[config.mk]
export PLATFORM = ihp-sg13g2
export DESIGN_NAME = bcd_scan_display_flat
export DESIGN_NICKNAME = d
export VERILOG_FILES = /design/src/rtl/bcd_scan_display_pkg.sv /design/src/rtl/bcd_scan_display_if.sv /design/src/rtl/bcd_scan_display_capture.sv /design/src/rtl/bcd_scan_display.sv /design/src/flat_wrapper.sv
export SDC_FILE = /design/constraint.sdc
export NUM_CORES = 1
export LEC_CHECK = 0
export ABC_AREA = 0
export BUFFER_PORTS_ARGS = -buffer_cell sg13g2_buf_2
export CORE_MARGIN = 17
export CORE_UTILIZATION = 61
export DETAILED_ROUTE_END_ITERATION = 7
export GPL_ROUTABILITY_DRIVEN = 1
export PLACE_DENSITY = 0.94
export SLEW_MARGIN = 10
export SYNTH_ARGS = -nofsm -noshare
export SYNTH_HDL_FRONTEND = slang
export SYNTH_SLANG_ARGS = --single-unit
[constraint.sdc]
create_clock -name clk -period 3.3 [get_ports clk]
set_input_delay 0.33 -clock clk [delete_from_list [all_inputs] [get_ports clk]]
set_output_delay 0.33 -clock clk [all_outputs]
set_load 0.01 [all_outputs]
[src/rtl/bcd_scan_display_pkg.sv]
// rtl/bcd_scan_display_pkg.sv - segment constants and BCD-to-7-segment decode for the scan display
//
// Package bcd_disp_pkg
//   SEG_0..SEG_9, SEG_DASH, SEG_OFF : active-high segment patterns, bit order {g,f,e,d,c,b,a}
//   bcd_to_seg(d)                   : decode one BCD digit; codes 10..15 map to a dash

package bcd_disp_pkg;

    localparam logic [6:0] SEG_0    = 7'h3F;
    localparam logic [6:0] SEG_1    = 7'h06;
    localparam logic [6:0] SEG_2    = 7'h5B;
    localparam logic [6:0] SEG_3    = 7'h4F;
    localparam logic [6:0] SEG_4    = 7'h66;
    localparam logic [6:0] SEG_5    = 7'h6D;
    localparam logic [6:0] SEG_6    = 7'h7D;
    localparam logic [6:0] SEG_7    = 7'h07;
    localparam logic [6:0] SEG_8    = 7'h7F;
    localparam logic [6:0] SEG_9    = 7'h6F;
    localparam logic [6:0] SEG_DASH = 7'h40;
    localparam logic [6:0] SEG_OFF  = 7'h00;

    function automatic logic [6:0] bcd_to_seg(input logic [3:0] d);
        logic [6:0] s;
        case (d)
            4'd0:    s = SEG_0;
            4'd1:    s = SEG_1;
            4'd2:    s = SEG_2;
            4'd3:    s = SEG_3;
            4'd4:    s = SEG_4;
            4'd5:    s = SEG_5;
            4'd6:    s = SEG_6;
            4'd7:    s = SEG_7;
            4'd8:    s = SEG_8;
            4'd9:    s = SEG_9;
            default: s = SEG_DASH;
        endcase
        return s;
    endfunction

endpackage

[src/rtl/bcd_scan_display_if.sv]
// rtl/bcd_scan_display_if.sv - signal bundle between the counter-chain side and the scan display
//
// Interface bcd_scan_display_if #(NDIG)
//   en      : display enable (0 = all digits dark, capture continues)
//   bcd_in  : 4*NDIG packed BCD digits, asynchronous to the display clock
//   seg     : 7-segment bus {g,f,e,d,c,b,a}, output polarity set by the display
//   an      : one-hot digit enables, output polarity set by the display
//   upd     : 1-cycle pulse when the held display copy changes
//   err     : high while any held digit is above 9
// Modports
//   master  : drives en/bcd_in, observes the display outputs
//   slave   : the display itself

interface bcd_scan_display_if #(
    parameter int NDIG = 4
);

    logic                en;
    logic [4*NDIG-1:0]   bcd_in;
    logic [6:0]          seg;
    logic [NDIG-1:0]     an;
    logic                upd;
    logic                err;

    modport master (
        output en,
        output bcd_in,
        input  seg,
        input  an,
        input  upd,
        input  err
    );

    modport slave (
        input  en,
        input  bcd_in,
        output seg,
        output an,
        output upd,
        output err
    );

endinterface

[src/rtl/bcd_scan_display_capture.sv]
// rtl/bcd_scan_display_capture.sv - synchroniser and stability filter producing the held display copy
//
// Module bcd_stable_capture #(W, STABLE_N)
//   clk   in   1  system clock, rising edge
//   rst   in   1  asynchronous, active-high reset
//   din   in   W  packed BCD digits from a ripple counter (glitchy, asynchronous)
//   dout  out  W  held display copy, only changes after STABLE_N identical samples
//   upd   out  1  1-cycle pulse on the edge dout changes
//   err   out  1  high while any 4-bit digit of dout is above 9

module bcd_stable_capture #(
    parameter int W        = 16,
    parameter int STABLE_N = 3
) (
    input  logic         clk,
    input  logic         rst,
    input  logic [W-1:0] din,
    output logic [W-1:0] dout,
    output logic         upd,
    output logic         err
);

    localparam int ND = W / 4;
    localparam int CW = (STABLE_N > 1) ? $clog2(STABLE_N) : 1;
    localparam logic [CW-1:0] CNT_LAST = CW'(STABLE_N - 1);

    // s1/s2 form a plain two-flop synchroniser; nothing else looks at din,
    // so a ripple in flight can at worst produce one odd sample in s2, which
    // the filter below then refuses to capture.
    logic [W-1:0]  s1;
    logic [W-1:0]  s2;
    logic [W-1:0]  prev;
    logic [CW-1:0] cnt;

    function automatic logic any_invalid(input logic [W-1:0] v);
        logic bad;
        bad = 1'b0;
        for (int i = 0; i < ND; i++) begin
            if (v[4*i +: 4] > 4'd9) bad = 1'b1;
        end
        return bad;
    endfunction

    always_ff @(posedge clk or posedge rst) begin
        if (rst) begin
            s1   <= '0;
            s2   <= '0;
            prev <= '0;
            cnt  <= '0;
            dout <= '0;
            upd  <= 1'b0;
            err  <= 1'b0;
        end else begin
            s1  <= din;
            s2  <= s1;
            upd <= 1'b0;
            if (s2 != prev) begin
                // Any change restarts the stability window.
                prev <= s2;
                cnt  <= '0;
            end else if (cnt == CNT_LAST) begin
                // cnt parks here; steady input keeps comparing against dout
                // but only a real difference produces a capture and a pulse.
                if (prev != dout) begin
                    dout <= prev;
                    upd  <= 1'b1;
                    err  <= any_invalid(prev);
                end
            end else begin
                cnt <= cnt + 1'b1;
            end
        end
    end

endmodule

[src/rtl/bcd_scan_display.sv]
// rtl/bcd_scan_display.sv - time-multiplexed 7-segment driver for a ripple BCD counter chain
//
// Module bcd_scan_display #(NDIG, SCAN_DIV, STABLE_N, SEG_ACT_LOW, AN_ACT_LOW, BLANK_LZ)
//   clk   in   1                      system clock, rising edge
//   rst   in   1                      asynchronous, active-high reset
//   bus   bcd_scan_display_if.slave   en, bcd_in in; seg, an, upd, err out
// Digit 0 is bcd_in[3:0], the least significant digit. Each digit owns SCAN_DIV
// clocks; the last clock of every slot drives no anode so the segment bus can
// change without ghosting into the neighbouring digit.

module bcd_scan_display #(
    parameter int NDIG        = 4,
    parameter int SCAN_DIV    = 1000,
    parameter int STABLE_N    = 3,
    parameter int SEG_ACT_LOW = 1,
    parameter int AN_ACT_LOW  = 1,
    parameter int BLANK_LZ    = 1
) (
    input  logic                clk,
    input  logic                rst,
    bcd_scan_display_if.slave   bus
);

    import bcd_disp_pkg::*;

    localparam int PW = $clog2(SCAN_DIV);
    localparam int IW = (NDIG > 1) ? $clog2(NDIG) : 1;
    localparam logic [PW-1:0]   PRESC_LAST = PW'(SCAN_DIV - 1);
    localparam logic [IW-1:0]   IDX_LAST   = IW'(NDIG - 1);
    // XOR masks converting the internal active-high form to pin polarity.
    localparam logic [6:0]      SEG_INV    = (SEG_ACT_LOW != 0) ? 7'h7F : 7'h00;
    localparam logic [NDIG-1:0] AN_INV     = (AN_ACT_LOW != 0) ? {NDIG{1'b1}} : {NDIG{1'b0}};

    logic [4*NDIG-1:0] disp_val;
    logic              upd;
    logic              err;

    logic [PW-1:0]     presc;
    logic [IW-1:0]     idx;
    logic [6:0]        seg_q;
    logic [NDIG-1:0]   an_q;

    logic [3:0]        cur_digit;
    logic [NDIG-1:0]   an_oh;
    logic              zero_from_idx;
    logic              blank;
    logic              show;
    logic [6:0]        seg_ah;
    logic [NDIG-1:0]   an_ah;

    bcd_stable_capture #(
        .W        (4 * NDIG),
        .STABLE_N (STABLE_N)
    ) u_capture (
        .clk  (clk),
        .rst  (rst),
        .din  (bus.bcd_in),
        .dout (disp_val),
        .upd  (upd),
        .err  (err)
    );

    // Digit select, one-hot anode and leading-zero test for the current slot.
    // zero_from_idx is true when every digit at or above idx is 0; digit 0 is
    // excluded from blanking so a value of zero still shows a single "0".
    // Invalid codes are non-zero, so they are never blanked.
    always_comb begin
        cur_digit     = 4'd0;
        an_oh         = '0;
        zero_from_idx = 1'b1;
        for (int i = 0; i < NDIG; i++) begin
            if (IW'(i) == idx) begin
                cur_digit = disp_val[4*i +: 4];
                an_oh[i]  = 1'b1;
            end
            if ((IW'(i) >= idx) && (disp_val[4*i +: 4] != 4'd0)) begin
                zero_from_idx = 1'b0;
            end
        end
        blank  = (BLANK_LZ != 0) && (idx != '0) && zero_from_idx;
        show   = bus.en && (presc != PRESC_LAST);
        seg_ah = (show && !blank) ? bcd_to_seg(cur_digit) : SEG_OFF;
        an_ah  = show ? an_oh : '0;
    end

    // Prescaler, digit index and registered pin outputs. Outputs are stored
    // already in pin polarity so reset drives them dark immediately.
    always_ff @(posedge clk or posedge rst) begin
        if (rst) begin
            presc <= '0;
            idx   <= '0;
            seg_q <= SEG_OFF ^ SEG_INV;
            an_q  <= AN_INV;
        end else begin
            if (bus.en) begin
                if (presc == PRESC_LAST) begin
                    presc <= '0;
                    idx   <= (idx == IDX_LAST) ? '0 : idx + 1'b1;
                end else begin
                    presc <= presc + 1'b1;
                end
            end
            seg_q <= seg_ah ^ SEG_INV;
            an_q  <= an_ah ^ AN_INV;
        end
    end

    assign bus.seg = seg_q;
    assign bus.an  = an_q;
    assign bus.upd = upd;
    assign bus.err = err;

endmodule

[src/flat_wrapper.sv]
// flat-port wrapper written by rule: the top's interface ports become plain ports
module bcd_scan_display_flat import bcd_disp_pkg::*;
#(
    parameter int NDIG        = 4,
    parameter int SCAN_DIV    = 1000,
    parameter int STABLE_N    = 3,
    parameter int SEG_ACT_LOW = 1,
    parameter int AN_ACT_LOW  = 1,
    parameter int BLANK_LZ    = 1
)
  (clk, rst, bus_en, bus_bcd_in, bus_seg, bus_an, bus_upd, bus_err);
  bcd_scan_display_if #(.NDIG(NDIG)) bus_i ();
  input  logic clk;
  input  logic rst;
  input wire logic [$bits(bus_i.en)-1:0] bus_en;
  input wire logic [$bits(bus_i.bcd_in)-1:0] bus_bcd_in;
  output wire logic [$bits(bus_i.seg)-1:0] bus_seg;
  output wire logic [$bits(bus_i.an)-1:0] bus_an;
  output wire logic [$bits(bus_i.upd)-1:0] bus_upd;
  output wire logic [$bits(bus_i.err)-1:0] bus_err;
  assign bus_i.en = bus_en;
  assign bus_i.bcd_in = bus_bcd_in;
  assign bus_seg = bus_i.seg;
  assign bus_an = bus_i.an;
  assign bus_upd = bus_i.upd;
  assign bus_err = bus_i.err;
  bcd_scan_display #(.NDIG(NDIG), .SCAN_DIV(SCAN_DIV), .STABLE_N(STABLE_N), .SEG_ACT_LOW(SEG_ACT_LOW), .AN_ACT_LOW(AN_ACT_LOW), .BLANK_LZ(BLANK_LZ)) u_core (.clk(clk), .rst(rst), .bus(bus_i));
endmodule
==> flow_metrics.tcl, run 1 <==
set metrics [dict create \
    outcome "finished with violations" \
    violations "max-fanout violations" \
    netlist_area_um2 6750 \
    seq_area_frac_synth 0.661 \
    synth_warnings 1 \
    synth_most_common_cell "dfrbpq_1" \
    synth.area.top_cells "dfrbpq_1 66%, xnor2_1 5.4%, xor2_1 3.7%, mux2_1 2.4%, mux2_2 2.4%" \
    antenna_found_initial 0 \
    grt_max_degree 17 \
    portBuffers 31 \
    overflow 0 \
    finalPower_uw 2310 \
    cts_buffers 17 \
    num_io_pins 32 \
    hold_viol_final 0 \
    cts_setup_buffers 0 \
    crit_arrival_ns 1.85 \
    wl_per_cell_um 25.2 \
    drt_iter0_drc 148 \
    route.metal4.wl_um 271 \
    critical_path_required_ns 3.52 \
    slew-limit-headroom 0.842 \
    place_hpwl_mm 6.28 \
    fp.dieH_um 139 \
    rows 27 \
    core_um2 10700 \
    holdBufCountCts 0 \
    synthFlopType "dfrbpq_1" \
    cp_max_fo 8 \
    cts_buffer_depth 2 \
    gp_congestion 0.479 \
    start_util 0.632 \
    post_drt_via_cell_ratio 6.08 \
    vias 2025 \
    tapCellCount 0 \
    leakage_uw 0.255 \
    min_period_ns 1.63 \
    htreeDepth 4 \
    clk_pin_slew_ns 0.04 \
    ys_types 28 \
    hold_path.class "in -> reg" \
    drt-total-wl_mm 8.38 \
    worstSetupPathType "reg -> reg" \
    setup_viol 0 \
    fp.dieW_um 139 \
    ys_ff_latch 91 \
    drcViolationCount 0 \
    wl_metal2_mm 4.99 \
    drive_gt1_frac 0.183 \
    synth.avg_cell_area_um2 23.8 \
    syn_to_final_growth_pct 9.23 \
    fin_nets 349 \
    final-max-slew-violation-count 0 \
    cts_resized 0 \
    fin_crit_sh 0.495 \
    syn_inst 283 \
    rsz0062_at_grt "no" \
    fmax_mhz 612 \
    p_per_area_nw_per_um2 313 \
    clockRootBuffer "buf_4" \
    first_pass_iters 4 \
    ant_nets 0 \
    tightest_slew_ns 0.396 \
    diodes 0 \
    synth.top_cell.area_share 0.661 \
    ys_top_cells_by_count "91 x dfrbpq_1, 25 x xnor2_1, 20 x buf_1, 18 x inv_1, 17 x xor2_1" \
    finalSetupTns_ns 0 \
    endpoint_kind "flop" \
    synth_top_area_cell "dfrbpq_1" \
    die-area_um2 19400 \
    max-vdd-ir-drop_v 0.00417 \
    finClkSkew_ns 0.00365 \
    drv_cap 0 \
    clk_latency_ns 0.34 \
    synthesis.nets 302 \
    dr_wl_metal3_mm 3.11 \
    setup.worst_path.start "u_core.u_capture.prev[9]" \
    track_usage 0.0644 \
    clock_sinks 91 \
    cts_tree "done" \
    drv_fanout 1 \
    grt_first_pass_wirelength_mm 13.7 \
    first_global_vias 2102 \
    rr_startpoint "u_core.u_capture.prev[9]" \
    min_from "bus_bcd_in[5]" \
    start_kind "flop" \
]
## worst max-delay path, stage by stage, from the launching register on
cell	delay (ns)
dfrbpq_1	0.23
xor2_1	0.13
nor4_2	0.18
nand4_1	0.23
nor4_2	0.26
buf_1	0.26
mux2_2	0.23
## placed cells by master (no fill, tap or decap), types with 3 or more instances in the layout
master,netlist,layout
dfrbpq_1,91,91
nand4_1,7,7
buf_1,20,20
nor2_1,7,7
inv_1,18,23
and3_1,3,3
nand2_1,12,12
nor4_2,5,5
a21o_1,3,3
buf_8,1,16
mux4_1,4,4
mux2_2,8,8
buf_2,1,31
nor3_1,10,10
xor2_1,17,17
mux2_1,9,9
xnor2_1,25,25
o21ai_1,14,14
nand3_1,6,6
nor4_1,8,8
a21oi_1,4,4
## cell type report
cell class | instances | area, um2
Clock buffer | 17 | 392
Clock inverter | 5 | 27.2
Fill cell | 455 | 3310
Inverter | 18 | 98.0
Multi-Input combinational cell | 151 | 1970
Sequential cell | 91 | 4460
Timing Repair Buffer | 51 | 426
## path summary, 6_finish.rpt
path                                                   to  slack, ns  depth (start not counted)
worst max-delay path            u_core.u_capture.dout[14]       1.67                          6
worst min-delay path               u_core.u_capture.s1[5]       0.08                          1
worst max register to register  u_core.u_capture.dout[14]       1.67                          6
worst min register to register    u_core.u_capture.s2[12]       0.19                          0
max in group asynchronous                 u_core.presc[8]       2.12                          6
min in group asynchronous          u_core.u_capture.s1[1]       0.29                          2
## stage by stage
| step | utilization | instances | setup WS (ns) | instance area [um2] | hold slack, ns |
|---|---|---|---|---|---|
| 2_1_floorplan | - | 283 | 1.19 | 6750 | 0.184 |
| 3_3_place_gp | 0.651 | 311 | 1.78 | 6950 | 0.184 |
| 3_5_place_dp | 0.651 | 311 | 1.70 | 6950 | 0.184 |
| 4_1_cts | 0.690 | 333 | 1.68 | 7370 | 0.0569 |
| 5_1_grt | 0.690 | 333 | 1.55 | 7370 | 0.0444 |
| 6_report | 0.690 | 333 | 1.67 | 7370 | 0.0794 |
## flip-flops by register name, indices dropped and copies added, names as in the netlist
signal and count:
u_core.u_capture.dout 16, u_core.u_capture.prev 16, u_core.u_capture.err 1, u_core.u_capture.upd 1, u_core.idx 2, u_core.u_capture.cnt 2, u_core.u_capture.s1 16, u_core.u_capture.s2 16
u_core.presc 10, u_core.bus.an 4, u_core.bus.seg 7
## layer usage
| layer | global-route usage | vias up | part of all wire |
|---|---|---|---|
| Metal1 | - | 1127 | - |
| Metal2 | 0.181 | 845 | 0.60 |
| Metal3 | 0.0863 | 53 | 0.37 |
| Metal4 | 0.00288 | 0 | 0.032 |
| Metal5 | 0 | - | 0 |
## cells by family (layout without fill, tap and decap cells)
group	Yosys count	after routing	share of synthesized area
flip-flops	91	91	0.661
AND/OR/NAND/NOR	66	66	0.0992
XOR/XNOR	42	42	0.0904
buffers and inverters	41	91	0.0476
AO/OA/AOI/OAI	22	22	0.0315
multiplexers	21	21	0.0705
## power by group
part	switching (uW)	internal, uW	total (uW)
combinational	47.1	42.7	89.9
clock	254	370	624
sequential	41.1	1550	1590
total	342	1960	2310
Note: power is estimated with default switching activity, not from simulation.
==> run 2, diff against run 1 <==
--- a/config.mk
+++ b/config.mk
@@ -8,10 +8,10 @@
 export ABC_AREA = 0
 export BUFFER_PORTS_ARGS = -buffer_cell sg13g2_buf_2
 export CORE_MARGIN = 17
-export CORE_UTILIZATION = 61
+export CORE_UTILIZATION = 58
 export DETAILED_ROUTE_END_ITERATION = 7
 export GPL_ROUTABILITY_DRIVEN = 1
-export PLACE_DENSITY = 0.94
+export PLACE_DENSITY = 0.9
 export SLEW_MARGIN = 10
 export SYNTH_ARGS = -nofsm -noshare
 export SYNTH_HDL_FRONTEND = slang
==> constraint.sdc (replaced) <==
create_clock -name clk -period 1.7 [get_ports clk]
set_input_delay 0.17 -clock clk [delete_from_list [all_inputs] [get_ports clk]]
set_output_delay 0.17 -clock clk [all_outputs]
set_load 0.01 [all_outputs]
==> run 2 against run 1 <==
Net effect:
- the run still ends with max-fanout violations unresolved
- clock-buffer cell count stayed put
- critical path depth stayed put
- worst hold slack worse by 0.037 ns
- clock power is 96% higher
- clock skew is 0.0015 ns lower
- non-clock buffer count is 16 higher
- combinational power is 120% higher
- worst setup slack worse by 1.5 ns
- register-to-register slack worse by 1.5 ns
- sequential power is 94% higher
- total power is 95% higher
- critical path type unchanged
- highest routed layer unchanged
==> flow_metrics.tcl, run 2 (synthesis gave the netlist of run 1 again) <==
set metrics [dict create \
    outcome "finished with violations" \
    violations "max-fanout violations" \
    post_drt_via_cell_ratio 6.05 \
    overflow 0 \
    slowest_delay_ns 0.32 \
    fin_crit_sh 0.897 \
    cts_tree "done" \
    cts_buffer_depth 2 \
    clock_sinks 91 \
    cts_setup_buffers 0 \
    max-vdd-ir-drop_v 0.00762 \
    vias 2110 \
    tightest_slew_ns 0.400 \
    antenna_found_initial 0 \
    final-max-slew-violation-count 0 \
    fp.dieW_um 142 \
    ant_nets 0 \
    drv_cap 0 \
    hold_path.class "in -> reg" \
    reg2reg_slack_ns 0.18 \
    highest_layer "Metal4" \
    endpoint_kind "flop" \
    wl_metal2_mm 5.01 \
    syn_to_final_growth_pct 13.7 \
    rr_startpoint "u_core.u_capture.prev[9]" \
    clk_pin_slew_ns 0.03 \
    hold_end "u_core.presc[5]" \
    r2r-end "u_core.u_capture.dout[12]" \
    slowest_stage "nor4_2" \
    fmax_mhz 656 \
    portBuffers 31 \
    num_io_pins 32 \
    clockRootBuffer "buf_4" \
    finClkSkew_ns 0.00216 \
    setup_viol 0 \
    cts_buffers 17 \
    rsz0062_at_grt "no" \
    final_cell_mix "91 x dfrbpq_1, 34 x buf_2, 25 x xnor2_1" \
    finalSetupTns_ns 0 \
    first_pass_iters 4 \
    diodes 0 \
    drive_gt1_frac 0.192 \
    gp_congestion 0.472 \
    cts_resized 0 \
    critical_path_required_ns 1.92 \
    core_um2 11400 \
    fin_nets 365 \
    hold_viol_final 0 \
    rows 28 \
    die-area_um2 20100 \
    fin_area_um2 7670 \
    min_from "bus_en" \
    route.metal4.wl_um 255 \
    wl_per_cell_um 24.1 \
    cp_common_cell "nor4_2" \
    place_hpwl_mm 6.05 \
    dr_wl_metal3_mm 3.14 \
    drv_fanout 1 \
    drt_iter0_drc 94 \
    r2r_cells 6 \
    grt_max_degree 17 \
    crit_arrival_ns 1.74 \
    leakage_uw 0.291 \
    track_usage 0.0638 \
    min_period_ns 1.52 \
    grt_first_pass_wirelength_mm 13.8 \
    clk_latency_ns 0.34 \
    start_util 0.593 \
    tapCellCount 0 \
    worstSetupPathType "reg -> reg" \
    p_per_area_nw_per_um2 588 \
    htreeDepth 4 \
    fp.dieH_um 142 \
    dpl_cell_area_um2 6990 \
    holdPathStages 3 \
    first_global_vias 2129 \
    start_kind "flop" \
    drt-total-wl_mm 8.40 \
    holdBufCountCts 16 \
    drcViolationCount 0 \
    final_common_cell "dfrbpq_1" \
    path_cells "xor2_1 -> nor4_2 -> nand4_1 -> nor4_2 -> buf_8 -> mux2_2" \
    slew-limit-headroom 0.840 \
    cp_max_fo 8 \
]
run 2: how the worst max path moves through the flow:
| stage | depth (start not counted) | start | slack (ns) | endpoint |
|---|---|---|---|---|
| 2_1_floorplan | 7 | u_core.u_capture.prev[2] | 0.42 | u_core.u_capture.err |
| 3_3_place_gp | 6 | u_core.u_capture.prev[9] | 0.22 | u_core.u_capture.dout[12] |
| 3_5_place_dp | 6 | u_core.u_capture.prev[9] | 0.17 | u_core.u_capture.dout[12] |
| 4_1_cts | 6 | u_core.u_capture.prev[9] | 0.15 | u_core.u_capture.dout[12] |
| 5_1_grt | 6 | u_core.u_capture.prev[9] | 0.05 | u_core.u_capture.dout[12] |
| 6_report | 6 | u_core.u_capture.prev[9] | 0.18 | u_core.u_capture.dout[12] |
run 2: metrics by stage:
| stage | hold slack (ns) | cells | power, uW | util | setup WS, ns |
|---|---|---|---|---|---|
| floorplan | 0.184 | 283 | 3230 | - | 0.415 |
| global placement | 0.184 | 311 | 3270 | 0.614 | 0.218 |
| detailed placement | 0.184 | 311 | 3290 | 0.614 | 0.167 |
| CTS | 0.0246 | 349 | 4540 | 0.674 | 0.150 |
| global route | 0.0279 | 349 | 4650 | 0.674 | 0.0543 |
| finish | 0.0428 | 349 | 4510 | 0.674 | 0.176 |
run 2: where the power goes:
part           internal (uW)  total (uW)  switching (uW)
Sequential              3010        3090            81.7
Clock                    718        1220             498
Combinational            103         200            96.4
Total                   3830        4510             676
run 2: area by class of cell:
class,count,area (um2)
multi-input cells,151,1970
fillers,481,3710
inverters,18,99.8
clock inverters,5,27.2
clock buffers,17,392
repair buffers,67,726
flip-flops and latches,91,4460
run 2: critical path, delay by kind of cell (launching register included):
family                    cells  cell delay, ns
DFF                           1            0.22
and+or+nand+nor               3            0.70
xor gates and xnor gates      1            0.14
muxes                         1            0.18
buffers and inverters         1            0.17
run 2: layer usage:
| metal | track usage | vias up |
|---|---|---|
| Metal5 | 0 | - |
| Metal4 | 0 | 0 |
| Metal3 | 0.0810 | 50 |
| Metal2 | 0.187 | 909 |
| Metal1 | - | 1151 |
==> run 3, diff against run 2 <==
--- a/config.mk
+++ b/config.mk
@@ -6,13 +6,15 @@
 export NUM_CORES = 1
 export LEC_CHECK = 0
 export ABC_AREA = 0
-export BUFFER_PORTS_ARGS = -buffer_cell sg13g2_buf_2
 export CORE_MARGIN = 17
-export CORE_UTILIZATION = 58
+export CORE_UTILIZATION = 61
 export DETAILED_ROUTE_END_ITERATION = 7
+export DONT_BUFFER_PORTS = 1
 export GPL_ROUTABILITY_DRIVEN = 1
-export PLACE_DENSITY = 0.9
+export PLACE_DENSITY = 0.91
+export SETUP_SLACK_MARGIN = 0.02
 export SLEW_MARGIN = 10
 export SYNTH_ARGS = -nofsm -noshare
 export SYNTH_HDL_FRONTEND = slang
+export SYNTH_HIERARCHICAL = 1
 export SYNTH_SLANG_ARGS = --single-unit
==> run 3 against run 2 <==
Net effect:
- the flow still finishes with violations (max-fanout violations)
- register-to-register slack got worse by 0.02 ns
- clock power barely moved
- area after synthesis rose by 2.2%
- maximum frequency fell by 1.4%
- die area fell by 2.2%
- flip-flop and latch count did not move
- critical path type unchanged
- critical endpoint is now u_core/u_capture/dout[2]
==> flow_metrics.tcl, run 3 <==
set metrics [dict create \
    syn_inst 294 \
    utilization 0.694 \
    start_util 0.640 \
    ys_ff_latch 91 \
    clockRootBuffer "buf_4" \
    synth_top_area_cell "dfrbpq_1" \
    ys_top_cells_by_count "91 x dfrbpq_1, 23 x xnor2_1, 18 x inv_1, 18 x o21ai_1" \
    worstSetupPathType "reg -> reg" \
    setup_viol 0 \
    p_per_area_nw_per_um2 599 \
    min_from "bus_en" \
    final_common_cell "dfrbpq_1" \
    first_global_vias 2179 \
    outcome "finished with violations" \
    drv_cap 0 \
    portBuffers 0 \
    clock_sinks 91 \
    slew-limit-headroom 0.872 \
    fin_crit_sh 0.910 \
    fillers 430 \
    holdBufCountCts 17 \
    min_period_ns 1.55 \
    core_um2 10800 \
    cp_common_cell "nor4_2" \
    post_drt_via_cell_ratio 6.40 \
    rsz0062_at_grt "no" \
    synth_comb_area_leader "simple AND/OR/NAND/NOR gates" \
    synth_mux_area_frac 0.0769 \
    fp.dieH_um 140 \
    drv_fanout 1 \
    critical_path_required_ns 1.91 \
    synth_compound_area_frac 0.0366 \
    vias 2120 \
    cp_max_fo 8 \
    clk_latency_ns 0.33 \
    gp_congestion 0.482 \
    drive_gt1_frac 0.112 \
    grt_max_degree 17 \
    wl_per_cell_um 25.9 \
    synth-simple-area-share 0.102 \
    leakage_uw 0.263 \
    synth.area.top_cells "dfrbpq_1 65%, xnor2_1 4.8%, xor2_1 3.6%, mux2_1 3.2%, o21ai_1 2.4%" \
    tightest_slew_ns 0.321 \
    drt_iter0_drc 131 \
    first_pass_iters 4 \
    tapCellCount 0 \
    hold_path.class "in -> reg" \
    path_cells "xor2_1 -> nor4_2 -> nand4_1 -> nor4_2 -> buf_2 -> mux2_2" \
    fp.dieW_um 140 \
    rows 27 \
    syn_to_final_growth_pct 8.58 \
    slowest_stage "nand4_1" \
    seq_area_frac_synth 0.647 \
    track_usage 0.0657 \
    endpoint_kind "flop" \
    cts_buffer_depth 2 \
    layout.cells.non_filler 331 \
    start_kind "flop" \
    violations "max-fanout violations" \
    die-area_um2 19700 \
    path_buf_inv 1 \
    antenna_found_initial 0 \
    fin_nets 347 \
    synthesis.nets 313 \
    final-max-slew-violation-count 0 \
    critical-path-top-delay-family "simple AND/OR/NAND/NOR gates" \
    path_depth 6 \
    cts_buffers 17 \
    final_cell_mix "91 x dfrbpq_1, 23 x inv_1, 23 x xnor2_1" \
    holdWs_ns 0.0250 \
    synth.avg_cell_area_um2 23.4 \
    ant_nets 0 \
    cts_setup_buffers 0 \
    ys_types 32 \
    finalSetupTns_ns 0 \
    finalPower_uw 4480 \
    holdPathStages 2 \
    diodes 0 \
    synth_warnings 5 \
    setup.worst_path.start "u_core/u_capture/prev[10]" \
    drt-total-wl_mm 8.58 \
    htreeDepth 4 \
    finClkSkew_ns 0.00291 \
    netlist_area_um2 6890 \
    synth.top_cell.area_share 0.647 \
    drcViolationCount 0 \
    r2r_cells 6 \
    rr_startpoint "u_core/u_capture/prev[10]" \
    clk_pin_slew_ns 0.04 \
    synth_most_common_cell "dfrbpq_1" \
    cts_resized 0 \
    overflow 0 \
    dp.cells 292 \
    num_io_pins 32 \
    grt_first_pass_wirelength_mm 14.3 \
    fmax_mhz 647 \
    slowest_delay_ns 0.24 \
    hold_viol_final 0 \
    max-vdd-ir-drop_v 0.00493 \
    cts_tree "done" \
    synthFlopType "dfrbpq_1" \
    place_hpwl_mm 6.18 \
    crit_arrival_ns 1.76 \
    yosys.area_share.xor_xnor 0.0842 \
]
-- run 3: cell count changes after synthesis, moves of 3 or more --
cell,previous run,this run
nand2_1,12,17
nor4_1,8,3
and2_1,1,5
nor3_1,10,6
o21ai_1,14,18
a21o_1,3,0
a21oi_1,4,7
and3_1,3,0
buf_1,20,17
buf_4,0,3
mux2_1,9,12
nor2_2,0,3
-- run 3: routing by layer --
layer	vias to the layer above	track usage	wire, um
Metal1	1131	-	-
Metal2	929	0.181	4990
Metal3	60	0.0903	3270
Metal4	0	0.00236	325
Metal5	-	0	0
-- run 3: logic make-up after synthesis --
kind of cell,Yosys count
AO/OA/AOI/OAI,27
XOR/XNOR,40
buffers and inverters,42
flip-flops,91
multiplexers,24
AND/OR/NAND/NOR,70
-- run 3: where the power goes --
part           total [uW]  switching (uW)  internal [uW]
Clock                1210             495            718
Sequential           3090            86.3           3000
Combinational         180            82.7           97.7
Total                4480             664           3820
-- run 3: worst register-to-register path, stage by stage (launching register included) --
cell      delay (ns)
dfrbpq_1        0.22
xor2_1          0.13
nor4_2          0.19
nand4_1         0.24
nor4_2          0.24
buf_2           0.21
mux2_2          0.20
-- run 3: metrics by stage --
stage	instance area (um2)	setup WS (ns)
after detailed placement	6790	0.164
after CTS	7480	0.158
after global placement	6790	0.224
final	7480	0.153
after global routing	7480	0.0643
after floorplan	6890	0.134
-- run 3: cell type report --
| cell class | count | area [um2] | share of cell area |
|---|---|---|---|
| Multi-Input combinational cell | 161 | 2070 | 0.276 |
| Timing Repair Buffer | 39 | 441 | 0.0589 |
| Sequential cell | 91 | 4460 | 0.596 |
| Inverter | 18 | 98.0 | 0.0131 |
| Clock inverter | 5 | 27.2 | 0.00364 |
| Clock buffer | 17 | 392 | 0.0524 |
-- run 3: worst paths after layout --
kind                                                 end  slack (ns)
max in group asynchronous       u_core/u_capture/dout[9]        1.10
worst max-delay path            u_core/u_capture/dout[2]        0.15
min in group asynchronous               u_core/bus.an[1]        0.06
worst min register to register    u_core/u_capture/s2[5]        0.19
worst max register to register  u_core/u_capture/dout[2]        0.15
worst min-delay path                     u_core/presc[5]        0.02
